**src/rtl/write_rows_pkg.sv**
```systemverilog
// Shared constants and state encodings for the row writer and its multiplier.
package write_rows_pkg;

    localparam int ADDR_W     = 48;
    localparam int WORD_SHIFT = 3;
    localparam int MUL_CYCLES = 48;

    // Top-level sequencing of the writer.
    typedef enum logic [1:0] {
        INIT_MUL = 2'd0,
        RUN      = 2'd1,
        DRAIN    = 2'd2,
        DONE     = 2'd3
    } state_t;

    // Sub-steps of INIT_MUL: kick off the start-offset product, wait for it,
    // then wait for the stride product that is started back-to-back.
    typedef enum logic [1:0] {
        PH_KICK        = 2'd0,
        PH_WAIT_OFF    = 2'd1,
        PH_WAIT_STRIDE = 2'd2
    } mul_phase_t;

    // Memory requests are word addressed; the low bits of a byte address are dropped.
    function automatic logic [ADDR_W-1:0] word_addr(input logic [ADDR_W-1:0] byte_addr);
        return byte_addr >> WORD_SHIFT;
    endfunction

endpackage

```
**src/rtl/write_rows_mul_48_seq.sv**
```systemverilog
// Shift-add 48x48 multiplier returning the product truncated to 48 bits.
// A start pulse loads the operands; busy_out stays high for 48 cycles and the
// product on p_out is valid from the cycle busy_out falls until the next start.
module mul_48_seq
    import write_rows_pkg::*;
(
    input  logic              clk,
    input  logic              rst,
    input  logic              start_in,
    input  logic [ADDR_W-1:0] a_in,
    input  logic [ADDR_W-1:0] b_in,
    output logic              busy_out,
    output logic [ADDR_W-1:0] p_out
);

    logic [ADDR_W-1:0] mcand;
    logic [ADDR_W-1:0] mplier;
    logic [ADDR_W-1:0] acc;
    logic [5:0]        count;

    // One multiplier bit per cycle: add the shifted multiplicand when the
    // current multiplier LSB is set; bits shifted past bit 47 are discarded.
    always_ff @(posedge clk or posedge rst) begin
        if (rst) begin
            mcand    <= '0;
            mplier   <= '0;
            acc      <= '0;
            count    <= '0;
            busy_out <= 1'b0;
        end else if (start_in) begin
            mcand    <= a_in;
            mplier   <= b_in;
            acc      <= '0;
            count    <= 6'(MUL_CYCLES);
            busy_out <= 1'b1;
        end else if (busy_out) begin
            if (mplier[0]) begin
                acc <= acc + mcand;
            end
            mcand  <= mcand << 1;
            mplier <= mplier >> 1;
            count  <= count - 6'd1;
            if (count == 6'd1) begin
                busy_out <= 1'b0;
            end
        end
    end

    assign p_out = acc;

endmodule

```
**src/rtl/write_rows.sv**
```systemverilog
// Row writer: pops 64-bit values from an FWFT FIFO and writes one value per
// selected row (start, start+skip, ... below num_rows) to memory, then raises
// done once every issued write has been acknowledged.
module write_rows
    import write_rows_pkg::*;
#(
    parameter int OUTSTANDING_W = 16,
    parameter int ADDR_W        = 48
) (
    input  logic              clk,
    input  logic              rst,
    output logic              done,
    input  logic [63:0]       num_rows_in,
    input  logic [63:0]       rows_size_in,
    input  logic [63:0]       row_start_in,
    input  logic [63:0]       row_skip_in,
    input  logic [ADDR_W-1:0] base_addr_in,
    input  logic              input_empty_in,
    output logic              input_read_en_out,
    input  logic [63:0]       input_value_in,
    input  logic              row_wq_stall_in,
    output logic              row_wq_vld_out,
    output logic [ADDR_W-1:0] row_wq_vadr_out,
    output logic [63:0]       row_wq_data_out,
    input  logic              row_ws_vld_in
);

    state_t                   state;
    state_t                   state_next;
    mul_phase_t               mul_phase;

    logic                     mul_start;
    logic                     mul_busy;
    logic [47:0]              mul_a;
    logic [47:0]              mul_p;
    logic                     off_ready;
    logic                     stride_ready;

    logic [ADDR_W-1:0]        start_off;
    logic [ADDR_W-1:0]        stride;
    logic [ADDR_W-1:0]        byte_addr;
    logic [63:0]              row_idx;
    logic [64:0]              row_sum;
    logic                     last_row;

    logic [OUTSTANDING_W-1:0] outstanding;
    logic                     out_full;
    logic                     ack_ok;
    logic                     issue;

    logic                     unused_size_hi;

    // Row size is only meaningful over the address width.
    assign unused_size_hi = ^rows_size_in[63:48];

    // One multiplier is shared between the start-offset and stride products.
    mul_48_seq u_mul (
        .clk      (clk),
        .rst      (rst),
        .start_in (mul_start),
        .a_in     (mul_a),
        .b_in     (rows_size_in[47:0]),
        .busy_out (mul_busy),
        .p_out    (mul_p)
    );

    assign off_ready    = (state == INIT_MUL) && (mul_phase == PH_WAIT_OFF) && !mul_busy;
    assign stride_ready = (state == INIT_MUL) && (mul_phase == PH_WAIT_STRIDE) && !mul_busy;

    // 65-bit sum so a row index that overflows 64 bits also ends the stream.
    assign row_sum  = {1'b0, row_idx} + {1'b0, row_skip_in};
    assign last_row = (row_sum >= {1'b0, num_rows_in});

    assign out_full = (outstanding == {OUTSTANDING_W{1'b1}});
    assign ack_ok   = row_ws_vld_in && (outstanding != '0);

    assign row_wq_vadr_out = word_addr(byte_addr);
    assign row_wq_data_out = input_value_in;

    // State register.
    always_ff @(posedge clk or posedge rst) begin
        if (rst) begin
            state <= INIT_MUL;
        end else begin
            state <= state_next;
        end
    end

    // Next-state decision for the writer sequence.
    always_comb begin
        state_next = state;
        case (state)
            INIT_MUL: begin
                if (stride_ready) begin
                    state_next = (row_start_in < num_rows_in) ? RUN : DRAIN;
                end
            end
            RUN: begin
                if (issue && last_row) begin
                    state_next = DRAIN;
                end
            end
            DRAIN: begin
                if ((outstanding == '0) && !row_ws_vld_in) begin
                    state_next = DONE;
                end
            end
            DONE: begin
                state_next = DONE;
            end
            default: begin
                state_next = INIT_MUL;
            end
        endcase
    end

    // Same-cycle issue decision and multiplier kick-off for the current state.
    always_comb begin
        issue             = 1'b0;
        mul_start         = 1'b0;
        mul_a             = row_skip_in[47:0];
        if (state == RUN) begin
            issue = !input_empty_in && !row_wq_stall_in && !out_full;
        end
        if (state == INIT_MUL) begin
            if (mul_phase == PH_KICK) begin
                mul_start = 1'b1;
                mul_a     = row_start_in[47:0];
            end else if (off_ready) begin
                mul_start = 1'b1;
            end
        end
        row_wq_vld_out    = issue;
        input_read_en_out = issue;
    end

    // Address/row datapath: captures both products, then advances per write.
    always_ff @(posedge clk or posedge rst) begin
        if (rst) begin
            mul_phase <= PH_KICK;
            start_off <= '0;
            stride    <= '0;
            byte_addr <= '0;
            row_idx   <= '0;
        end else begin
            case (state)
                INIT_MUL: begin
                    case (mul_phase)
                        PH_KICK: begin
                            mul_phase <= PH_WAIT_OFF;
                        end
                        PH_WAIT_OFF: begin
                            if (!mul_busy) begin
                                start_off <= mul_p;
                                mul_phase <= PH_WAIT_STRIDE;
                            end
                        end
                        PH_WAIT_STRIDE: begin
                            if (!mul_busy) begin
                                stride    <= mul_p;
                                byte_addr <= base_addr_in + start_off;
                                row_idx   <= row_start_in;
                            end
                        end
                        default: begin
                            mul_phase <= PH_KICK;
                        end
                    endcase
                end
                RUN: begin
                    if (issue) begin
                        byte_addr <= byte_addr + stride;
                        row_idx   <= row_idx + row_skip_in;
                    end
                end
                default: begin
                end
            endcase
        end
    end

    // Outstanding-write count; completions with nothing outstanding are ignored.
    always_ff @(posedge clk or posedge rst) begin
        if (rst) begin
            outstanding <= '0;
        end else begin
            case ({issue, ack_ok})
                2'b10:   outstanding <= outstanding + OUTSTANDING_W'(1);
                2'b01:   outstanding <= outstanding - OUTSTANDING_W'(1);
                default: outstanding <= outstanding;
            endcase
        end
    end

    // Registered, sticky done flag that follows entry into DONE.
    always_ff @(posedge clk or posedge rst) begin
        if (rst) begin
            done <= 1'b0;
        end else begin
            done <= (state_next == DONE);
        end
    end

endmodule

```
**config.mk**
```make
export PLATFORM = asap7
export DESIGN_NAME = write_rows
export DESIGN_NICKNAME = d
export VERILOG_FILES = /design/src/rtl/write_rows_pkg.sv /design/src/rtl/write_rows_mul_48_seq.sv /design/src/rtl/write_rows.sv
export SDC_FILE = /design/constraint.sdc
export NUM_CORES = 2
export LEC_CHECK = 0
export BUFFER_PORTS_ARGS = -buffer_cell BUFx2_ASAP7_75t_R
export CELL_PAD_IN_SITES_DETAIL_PLACEMENT = 1
export CELL_PAD_IN_SITES_GLOBAL_PLACEMENT = 1
export CORE_ASPECT_RATIO = 1.4
export CORE_MARGIN = 1
export CORE_UTILIZATION = 43
export CORNER = WC
export CTS_CLUSTER_SIZE = 25
export DETAILED_ROUTE_END_ITERATION = 16
export GPL_TIMING_DRIVEN = 0
export PLACE_DENSITY_LB_ADDON = 0.05
export SETUP_SLACK_MARGIN = 10.0
export SYNTH_ARGS = -nofsm -noshare
export SYNTH_HDL_FRONTEND = slang
export SYNTH_SLANG_ARGS = --single-unit
```
**constraint.sdc**
```tcl
# times in ps, capacitances in fF
create_clock -name clk -period 2230 [get_ports clk]
set_input_delay 557.5 -clock clk [delete_from_list [all_inputs] [get_ports clk]]
set_output_delay 557.5 -clock clk [all_outputs]
set_load 2 [all_outputs]
```
**asap7_excerpts/config.mk**
```make
# Excerpt of asap7/config.mk
# The design's config.mk overrides what is set with ?=.
export DONT_USE_CELLS          = *x1p*_ASAP7* *xp*_ASAP7*
export DONT_USE_CELLS          += SDF* ICG*
export IO_PLACER_H             ?= M4
export IO_PLACER_V             ?= M5
export MIN_ROUTING_LAYER       ?= M2
export MIN_CLK_ROUTING_LAYER   ?= M4
export MAX_ROUTING_LAYER       ?= M7
```
**asap7_excerpts/tech.lef**
```lef
# Excerpt of asap7/lef/asap7_tech_1x_201209.lef
LAYER M2
  TYPE ROUTING ;
  DIRECTION HORIZONTAL ;
  WIDTH 0.018 ;
  PITCH 0.045 0.036 ;
END M2
LAYER M3
  TYPE ROUTING ;
  DIRECTION VERTICAL ;
  PITCH 0.036 ;
  WIDTH 0.018 ;
END M3
LAYER M4
  TYPE ROUTING ;
  DIRECTION HORIZONTAL ;
  PITCH 0.048 ;
  WIDTH 0.024 ;
END M4
LAYER M5
  TYPE ROUTING ;
  DIRECTION VERTICAL ;
  PITCH 0.048 ;
  WIDTH 0.024 ;
END M5
LAYER M6
  TYPE ROUTING ;
  DIRECTION HORIZONTAL ;
  PITCH 0.064 ;
  WIDTH 0.032 ;
END M6
LAYER M7
  TYPE ROUTING ;
  DIRECTION VERTICAL ;
  PITCH 0.064 ;
  WIDTH 0.032 ;
  TYPE ROUTING ;
  DIRECTION VERTICAL ;
END M7
# Excerpt of asap7/lef/asap7sc7p5t_28_R_1x_220121a.lef
SITE asap7sc7p5t
  CLASS CORE ;
  SIZE 0.054 BY 0.270 ;
END asap7sc7p5t
```
**asap7_excerpts/setRC.tcl**
```tcl
# Excerpt of asap7/setRC.tcl
# kohm/um and fF/um, for estimates until the routed wires are extracted.
set_layer_rc -layer M2 -resistance 4.62311E-02 -capacitance 1.84542E-01
set_layer_rc -layer M3 -resistance 3.63251E-02 -capacitance 1.53955E-01
set_layer_rc -layer M4 -resistance 2.03083E-02 -capacitance 1.89434E-01
set_layer_rc -layer M5 -resistance 1.93005E-02 -capacitance 1.71593E-01
set_layer_rc -layer M6 -resistance 1.18619E-02 -capacitance 1.76146E-01
set_layer_rc -layer M7 -resistance 1.25311E-02 -capacitance 1.47030E-01
set_wire_rc -signal -resistance 3.23151E-02 -capacitance 1.73323E-01
set_wire_rc -clock -resistance 5.13971E-02 -capacitance 1.44549E-01
```
**asap7_excerpts/cells.lib**
```liberty
/* Excerpt of the cell library that the flow read, with its values unchanged. It holds, for a
   selection of cell families, the type with the most total area after synthesis. It also covers
   part of the worst setup path after synthesis. Some of that path's arcs have their delay table, in
   full. Where several tables fit an arc's edges, the slowest sets its delay; tables that set no
   delay on this path are left out. Further tables are examples, with their first few index points
   only. Units and nominal conditions, the same in each file, are given once. Everything else is
   left out. */
/* asap7/lib/NLDM/asap7sc7p5t_AO_RVT_SS_nldm_211120.lib.gz */
library (asap7sc7p5t_AO_RVT_SS_nldm_211120) {
  delay_model : table_lookup;
  capacitive_load_unit (1,ff);
  leakage_power_unit : "1pW";
  time_unit : "1ps";
  voltage_unit : "1V";
  input_threshold_pct_fall : 50;
  input_threshold_pct_rise : 50;
  nom_temperature : 100;
  nom_voltage : 0.63;
  output_threshold_pct_fall : 50;
  output_threshold_pct_rise : 50;
  slew_lower_threshold_pct_fall : 10;
  slew_lower_threshold_pct_rise : 10;
  slew_upper_threshold_pct_fall : 90;
  slew_upper_threshold_pct_rise : 90;
  operating_conditions (PVT_0P63V_100C) {
    process : 1;
    temperature : 100;
    voltage : 0.63;
  }
  lu_table_template (delay_template_7x7_x1) {
    variable_1 : input_net_transition;
    variable_2 : total_output_net_capacitance;
  }
  cell (AO21x1_ASAP7_75t_R) {
    area : 0.08748;
    leakage_power () {
      value : 1595.57;
    }
    pin (Y) {
      direction : output;
      function : "(A1 * A2) + (B)";
      max_capacitance : 46.08;
      timing () {
        related_pin : "B";
        timing_sense : positive_unate;
        timing_type : combinational;
        when : "(!A1 * A2)";
        cell_fall (delay_template_7x7_x1) {
          index_1 ("5, 10, 20, 40, 80, 160, 320");
          index_2 ("0.72, 1.44, 2.88, 5.76, 11.52, 23.04, 46.08");
          values ( \
            "31.2939, 35.9284, 43.8623, 58.3496, 86.4216, 142.189, 253.517", \
            "32.5565, 37.1781, 45.1118, 59.6041, 87.6796, 143.442, 254.774", \
            "34.9007, 39.5338, 47.4676, 61.9615, 90.0488, 145.816, 257.153", \
            "39.6074, 44.2429, 52.202, 66.7101, 94.7986, 150.574, 261.908", \
            "46.4002, 51.3717, 59.6695, 74.382, 102.516, 158.295, 269.628", \
            "56.1711, 61.4026, 69.9784, 84.9869, 113.421, 169.265, 280.581", \
            "69.7435, 75.4813, 84.6152, 100.108, 128.731, 184.926, 296.471" \
          );
        }
      }
    }
    pin (A1) {
      direction : input;
      capacitance : 0.514506;
    }
    pin (A2) {
      direction : input;
      capacitance : 0.528252;
    }
    pin (B) {
      direction : input;
      capacitance : 0.529141;
    }
  }
}
/* asap7/lib/NLDM/asap7sc7p5t_SEQ_RVT_SS_nldm_220123.lib */
library (asap7sc7p5t_SEQ_RVT_SS_nldm_220123) {
  power_lut_template (passive_power_template_7x1) {
    variable_1 : input_transition_time;
  }
  cell (DFFASRHQNx1_ASAP7_75t_R) {
    area : 0.37908;
    leakage_power () {
      value : 4004.39;
    }
    pin (QN) {
      direction : output;
      function : "IQN";
      max_capacitance : 46.08;
    }
    pin (CLK) {
      direction : input;
      capacitance : 0.433982;
      internal_power () {
        when : "(!D * !RESETN * !SETN * !QN)";
        rise_power (passive_power_template_7x1) {
          index_1 ("5, 10");
          values ( \
            "0.212268, 0.210696" \
          );
        }
      }
    }
    pin (D) {
      direction : input;
      capacitance : 0.527811;
    }
    pin (RESETN) {
      direction : input;
      capacitance : 0.704025;
    }
    pin (SETN) {
      direction : input;
      capacitance : 1.02641;
    }
    ff (IQN,IQNN) {
      clear : "!SETN";
      clocked_on : "CLK";
      next_state : "!D";
      preset : "!RESETN";
    }
  }
}
/* asap7/lib/NLDM/asap7sc7p5t_SIMPLE_RVT_SS_nldm_211120.lib.gz */
library (asap7sc7p5t_SIMPLE_RVT_SS_nldm_211120) {
  lu_table_template (delay_template_7x7_x1) {
    variable_1 : input_net_transition;
    variable_2 : total_output_net_capacitance;
  }
  cell (AND2x2_ASAP7_75t_R) {
    area : 0.08748;
    leakage_power () {
      value : 2258.46;
    }
    pin (Y) {
      direction : output;
      function : "(A * B)";
      max_capacitance : 92.16;
    }
    pin (A) {
      direction : input;
      capacitance : 0.447496;
    }
    pin (B) {
      direction : input;
      capacitance : 0.490388;
    }
  }
  cell (AND3x1_ASAP7_75t_R) {
    area : 0.08748;
    pin (Y) {
      direction : output;
      function : "(A * B * C)";
      max_capacitance : 46.08;
      timing () {
        related_pin : "C";
        timing_sense : positive_unate;
        timing_type : combinational;
        cell_fall (delay_template_7x7_x1) {
          index_1 ("5, 10, 20, 40, 80, 160, 320");
          index_2 ("0.72, 1.44, 2.88, 5.76, 11.52, 23.04, 46.08");
          values ( \
            "22.2503, 26.3126, 33.6725, 47.818, 75.7973, 131.546, 242.895", \
            "23.9155, 27.985, 35.3525, 49.5007, 77.4837, 133.234, 244.59", \
            "27.5578, 31.6213, 39.0076, 53.1707, 81.1565, 136.908, 248.266", \
            "34.0864, 38.1808, 45.5834, 59.8117, 87.7952, 143.568, 254.912", \
            "43.0254, 47.39, 55.0023, 69.3299, 97.2715, 153.021, 264.387", \
            "54.7418, 59.4017, 67.3127, 81.7449, 109.914, 165.753, 277.107", \
            "69.2285, 74.5931, 82.9468, 97.5858, 125.737, 181.645, 293.199" \
          );
        }
      }
    }
    pin (A) {
      direction : input;
      capacitance : 0.548668;
    }
    pin (B) {
      direction : input;
      capacitance : 0.511133;
    }
    pin (C) {
      direction : input;
      capacitance : 0.510343;
    }
  }
  cell (NOR2x1_ASAP7_75t_R) {
    area : 0.08748;
    pin (Y) {
      direction : output;
      function : "(!A * !B)";
      max_capacitance : 46.08;
      timing () {
        related_pin : "A";
        timing_sense : negative_unate;
        timing_type : combinational;
        cell_fall (delay_template_7x7_x1) {
          index_1 ("5, 10, 20, 40, 80, 160, 320");
          index_2 ("0.72, 1.44, 2.88, 5.76, 11.52, 23.04, 46.08");
          values ( \
            "12.0386, 15.6286, 22.8026, 36.8278, 64.767, 120.513, 231.886", \
            "13.7228, 17.4208, 24.5666, 38.6405, 66.4963, 122.243, 233.643", \
            "17.4058, 21.118, 28.2535, 42.3532, 70.3399, 125.952, 237.205", \
            "23.6587, 28.3449, 35.9602, 49.8647, 77.89, 133.478, 244.721", \
            "32.5823, 38.8807, 49.1963, 65.5221, 93.3472, 148.663, 259.699", \
            "45.3184, 54.0087, 68.5181, 90.6727, 124.382, 180.645, 290.304", \
            "63.9678, 75.7201, 95.4401, 126.185, 173.026, 242.659, 353.637" \
          );
        }
      }
    }
    pin (A) {
      direction : input;
      capacitance : 0.940205;
    }
    pin (B) {
      direction : input;
      capacitance : 0.955654;
    }
  }
  cell (XNOR2x2_ASAP7_75t_R) {
    area : 0.16038;
    leakage_power () {
      value : 3279.96;
    }
    pin (Y) {
      direction : output;
      function : "(A * B) + (!A * !B)";
      max_capacitance : 92.16;
    }
    pin (A) {
      direction : input;
      capacitance : 0.902191;
    }
    pin (B) {
      direction : input;
      capacitance : 0.858791;
    }
  }
}
```
**The excerpt's cells in the synthesized netlist**

Cells by type:

| library cell | count | area (sq um) |
|---|---|---|
| DFFASRHQNx1 | 380 | 144.050 |
| XNOR2x2 | 273 | 43.784 |
| AND2x2 | 355 | 31.055 |
| AO21x1 | 336 | 29.393 |
| NOR2x1 | 165 | 14.434 |
| AND3x1 | 147 | 12.860 |
| types not in the excerpt (47) | 2885 | 295.114 |
| all cells | 4541 | 570.690 |

**Cell delays on the worst setup path before layout**

OpenSTA, ideal clock, no wires.

- Kind: input port to flip-flop
- Input arrival: 557.5 ps

Arcs:

| library cell | arc | transitions | slew at the input (ps) | fanout | load capacitance (fF) | arc delay (ps) |
|---|---|---|---|---|---|---|
| NOR2x1 | A->Y | rise->fall | 0.0 | 1 | 0.50 | 9.3 |
| AND3x1 | C->Y | fall->fall | 12.4 | 1 | 1.12 | 27.1 |
| BUFx6f | A->Y | fall->fall | 16.6 | 9 | 5.27 | 30.4 |
| OR2x2 | A->Y | fall->fall | 16.2 | 1 | 0.51 | 35.1 |
| BUFx2 | A->Y | fall->fall | 13.1 | 12 | 12.91 | 60.9 |
| INVx1 | A->Y | fall->rise | 70.0 | 10 | 7.21 | 76.0 |
| FAx1 | CI->CON | rise->fall | 112.6 | 3 | 1.65 | 59.8 |
| OA21x2 | A2->Y | fall->fall | 69.8 | 1 | 0.53 | 50.7 |
| AO21x1 | B->Y | fall->fall | 15.2 | 1 | 1.40 | 38.1 |
| FAx1 | CI->CON | fall->rise | 22.5 | 1 | 0.58 | 30.9 |
| INVx1 | A->Y | rise->fall | 61.7 | 1 | 1.40 | 27.9 |
| FAx1 | CI->CON | fall->rise | 29.1 | 1 | 0.58 | 32.9 |
| (+2 left out) | - | - | - | - | - | - |
| INVx1 | A->Y | rise->fall | 61.7 | 1 | 1.40 | 27.9 |
| FAx1 | CI->CON | fall->rise | 29.1 | 1 | 0.58 | 32.9 |
| INVx1 | A->Y | rise->fall | 61.7 | 1 | 1.40 | 27.9 |
| FAx1 | CI->CON | fall->rise | 29.1 | 2 | 1.13 | 40.1 |
| INVx1 | A->Y | rise->fall | 74.1 | 4 | 1.97 | 35.1 |
| AND3x1 | B->Y | fall->fall | 37.3 | 1 | 0.54 | 31.1 |
| OA21x2 | A2->Y | fall->fall | 12.6 | 2 | 1.02 | 36.7 |
| AO21x1 | B->Y | fall->fall | 17.3 | 2 | 1.09 | 36.6 |
| INVx1 | A->Y | fall->rise | 20.3 | 2 | 0.98 | 17.1 |
| AND5x1 | E->Y | rise->rise | 20.4 | 1 | 0.53 | 60.6 |
| AO21x1 | B->Y | rise->rise | 22.8 | 1 | 0.86 | 26.8 |
| XNOR2x2 | B->Y | rise->rise | 19.4 | 1 | 0.53 | 33.0 |

- Arrival time: 1513.2 ps
- Data required time: 2195.7 ps
- Path slack: 682.4 ps

==> flow_summary.json <==
{
  "status": "complete, no violations",
  "drive_above_1_share_pct": 46.2,
  "max_cap_violations": 0,
  "cpPeakStageDelay_ps": 96,
  "setup_tns_ps": 0,
  "place_area_um2": 631,
  "top_usage_layer": "M3",
  "final_max_slew_viol_count": 0,
  "first_pass_iters": 5,
  "start_util_pct": 43.3,
  "worstMarginPinSlew_ps": 203,
  "ys.flop_type": "DFFASRHQNx1",
  "syn-instance-count": 4541,
  "synth_area_um2": 571,
  "timing.final.hold_violations": 0,
  "io_pins": 488,
  "grt_overflow_total": 0,
  "worst_slew_margin_rel_pct": 36.6,
  "routed_wl_um": 19100,
  "grt_use_total_pct": 14.9,
  "wl_per_cell_um": 3.31,
  "r2r-end": "outstanding[15]$_DFFE_PP0P_",
  "clock_path_buffers": 3,
  "grt_pass1_vias": 42500,
  "end_kind": "flop",
  "ctsResizeCount": 0,
  "crit_type": "input port to flop",
  "multi_input_area_um2": 383,
  "design_area_um2": 645,
  "clk_pin_slew_ps": 24,
  "drtIter0Drc": 1003,
  "drtAntennaViolNets": 0,
  "period_minus_slack_ps": 1571,
  "r2r_setup_slack_ps": 797,
  "ys_seq_area_share_pct": 25.2,
  "grt_pass1_wl_um": 26700,
  "worstHoldPathCells": 1,
  "crit_arrival_ps": 1656,
  "numCtsBuffers": 24,
  "num_antenna_cells": 0,
  "yosys_warnings": 1,
  "seq_area_um2": 144,
  "num_vias": 47000,
  "reg2regPathDepth": 27,
  "dieArea_mm2": 0.00148,
  "clock_sinks": 380,
  "core_mm2": 0.00132,
  "fp.dieW_um": 32.8,
  "ys_ff_latch": 380,
  "rsz0062_at_grt": "false",
  "fp.dieH_um": 45.1,
  "required_ps": 2315,
  "fin_ws_ps": 659,
  "cp_max_fo": 12,
  "gp_congestion": 0.624,
  "reg2reg_from": "state[0]$_DFF_PP0_",
  "p_per_area_mw_per_mm2": 595,
  "critPathLaunch": "input_empty_in",
  "start_kind": "input port",
  "nNetsFinal": 5741,
  "use_m3_pct": 33.6,
  "yosysUniqueCellTypes": 53,
  "synthArstFlopShare_pct": 100,
  "final_cell_mix": "BUFx2, DFFASRHQNx1, TIEHIx1, INVx1, AND2x2",
  "fillers": 9320,
  "max-vdd-ir-drop_v": 0.000533,
  "area_delta_synth_final_pct": 13.0,
  "io_buffers": 397,
  "grt_util_m2_pct": 31.3,
  "dp_slack_ps": 537,
  "leakagePower_uw": 8.06,
  "rows": 159,
  "syn_avg_cell_area_um2": 0.126,
  "hpwl_um": 15900,
  "cts_tree": "built",
  "path_common_cell": "INVx1",
  "hp-class": "flop to flop",
  "cts_max_level": 1,
  "postCtsSetupBuffers": 0,
  "insertion_delay_ps": 124,
  "vias_per_cell": 8.15,
  "crit_path_top_delay_cell": "INVx1",
  "finClkSkew_ps": 16.3,
  "setup_viol": 0,
  "m4_usage_pct": 3.42,
  "route.detailed.drc": 0,
  "cts.root.buffer_cell": "BUFx16f",
  "cts_hold_buf": 0,
  "grt_max_degree": 52,
  "crit_end": "outstanding[15]$_DFFE_PP0P_",
  "layout_commonest_cell": "BUFx2",
  "fin_crit_sh_pct": 70.5,
  "timing.fmax_mhz": 636
}
## worst max-delay path, delay by kind of cell
kind                     cells  cell delay [ps]
AO/OA/AOI/OAI                5              203
XOR/XNOR                     1               35
adder cells (fa/ha/maj)      6              258
buffers and inverters       10              407
AND/OR/NAND/NOR              5              190
## how the worst min path moves through the flow
stage | from | to | slack, ps
detailed placement | u_mul.mplier[17]$_DFFE_PP0P_ | u_mul.mplier[17]$_DFFE_PP0P_ | 83
global route | u_mul.mplier[30]$_DFFE_PP0P_ | u_mul.mplier[30]$_DFFE_PP0P_ | 84
CTS | u_mul.mplier[8]$_DFFE_PP0P_ | u_mul.mplier[8]$_DFFE_PP0P_ | 83
finish | u_mul.mplier[8]$_DFFE_PP0P_ | u_mul.mplier[8]$_DFFE_PP0P_ | 83
global placement | u_mul.mplier[8]$_DFFE_PP0P_ | u_mul.mplier[8]$_DFFE_PP0P_ | 82
floorplan | u_mul.mplier[10]$_DFFE_PP0P_ | u_mul.mplier[10]$_DFFE_PP0P_ | 79
## where the power goes
| group | switching (uW) | internal, uW | total, uW |
|---|---|---|---|
| Combinational | 50.5 | 50.0 | 107 |
| Sequential | 5.50 | 109 | 116 |
| Clock | 66.6 | 93.6 | 161 |
## final cells by class
class                      count  share of cell area [%]
multi-input combinational   3421                    59.4
sequential                   380                    22.3
timing repair buffer         405                    5.03
buffer                       356                    4.12
inverter                     382                    2.61
tie                          383                    2.60
tap                          398                    1.80
clock buffer                  30                    1.75
clock inverter                14                   0.350
## logic make-up (layout without fill, tap and decap cells)
kind of cell	count (synthesis)	after routing	synth area share, %
AOI/OAI and AO/OA	1357	1357	27.2
buffers and inverters	738	1187	7.60
other	2	383	0.0153
adders and majority gates	201	201	4.81
xor gates and xnor gates	452	452	12.7
DFF	380	380	25.2
and+or+nand+nor	1411	1411	22.4
## registers in the layout (all words and copies together), names as in the netlist
name,flops
u_mul.p_out,48
done,1
outstanding,16
state,2
stride,48
u_mul.count,6
mul_phase,2
start_off,48
u_mul.busy_out,1
u_mul.mcand,48
u_mul.mplier,48
row_idx,64
byte_addr,48
## cells in the mapped netlist (38+ instances only)
cell	instances	area share (%)
OR4x1	38	0.68
OAI21x1	104	2.1
AND2x2	355	5.4
XNOR2x2	273	7.7
NOR2x1	165	2.5
OA21x2	216	3.9
MAJx2	186	4.3
AND3x1	147	2.3
AO21x1	336	5.2
XOR2x2	173	4.9
AOI21x1	192	3.9
DFFASRHQNx1	380	25
INVx1	379	2.9
AO221x1	87	2.2
AND4x1	59	1.1
BUFx2	343	4.4
AO22x1	47	1.1
NAND2x1	322	4.9
OR3x1	107	1.6
OR2x2	153	2.3
OA211x2	247	5.0
## per-stage QoR
step                power, uW  util (%)  cells  hold slack (ps)
floorplan                 199         -   4922             79.1
global placement          224      47.6   5717             81.7
detailed placement        225      47.9   5725             82.9
CTS                       384      48.9   5769             83.1
global route              395      48.9   5769             84.5
finish                    384      48.9   5769             82.7
## layer usage
| layer | vias up | wire length [um] |
|---|---|---|
| M1 | 16800 | - |
| M2 | 27300 | 6710 |
| M3 | 2454 | 10100 |
| M4 | 366 | 1620 |
| M5 | 2 | 688 |
| M6 | 0 | 3 |
| M7 | - | 0 |
No activity file was read; power rests on OpenSTA's default activity.
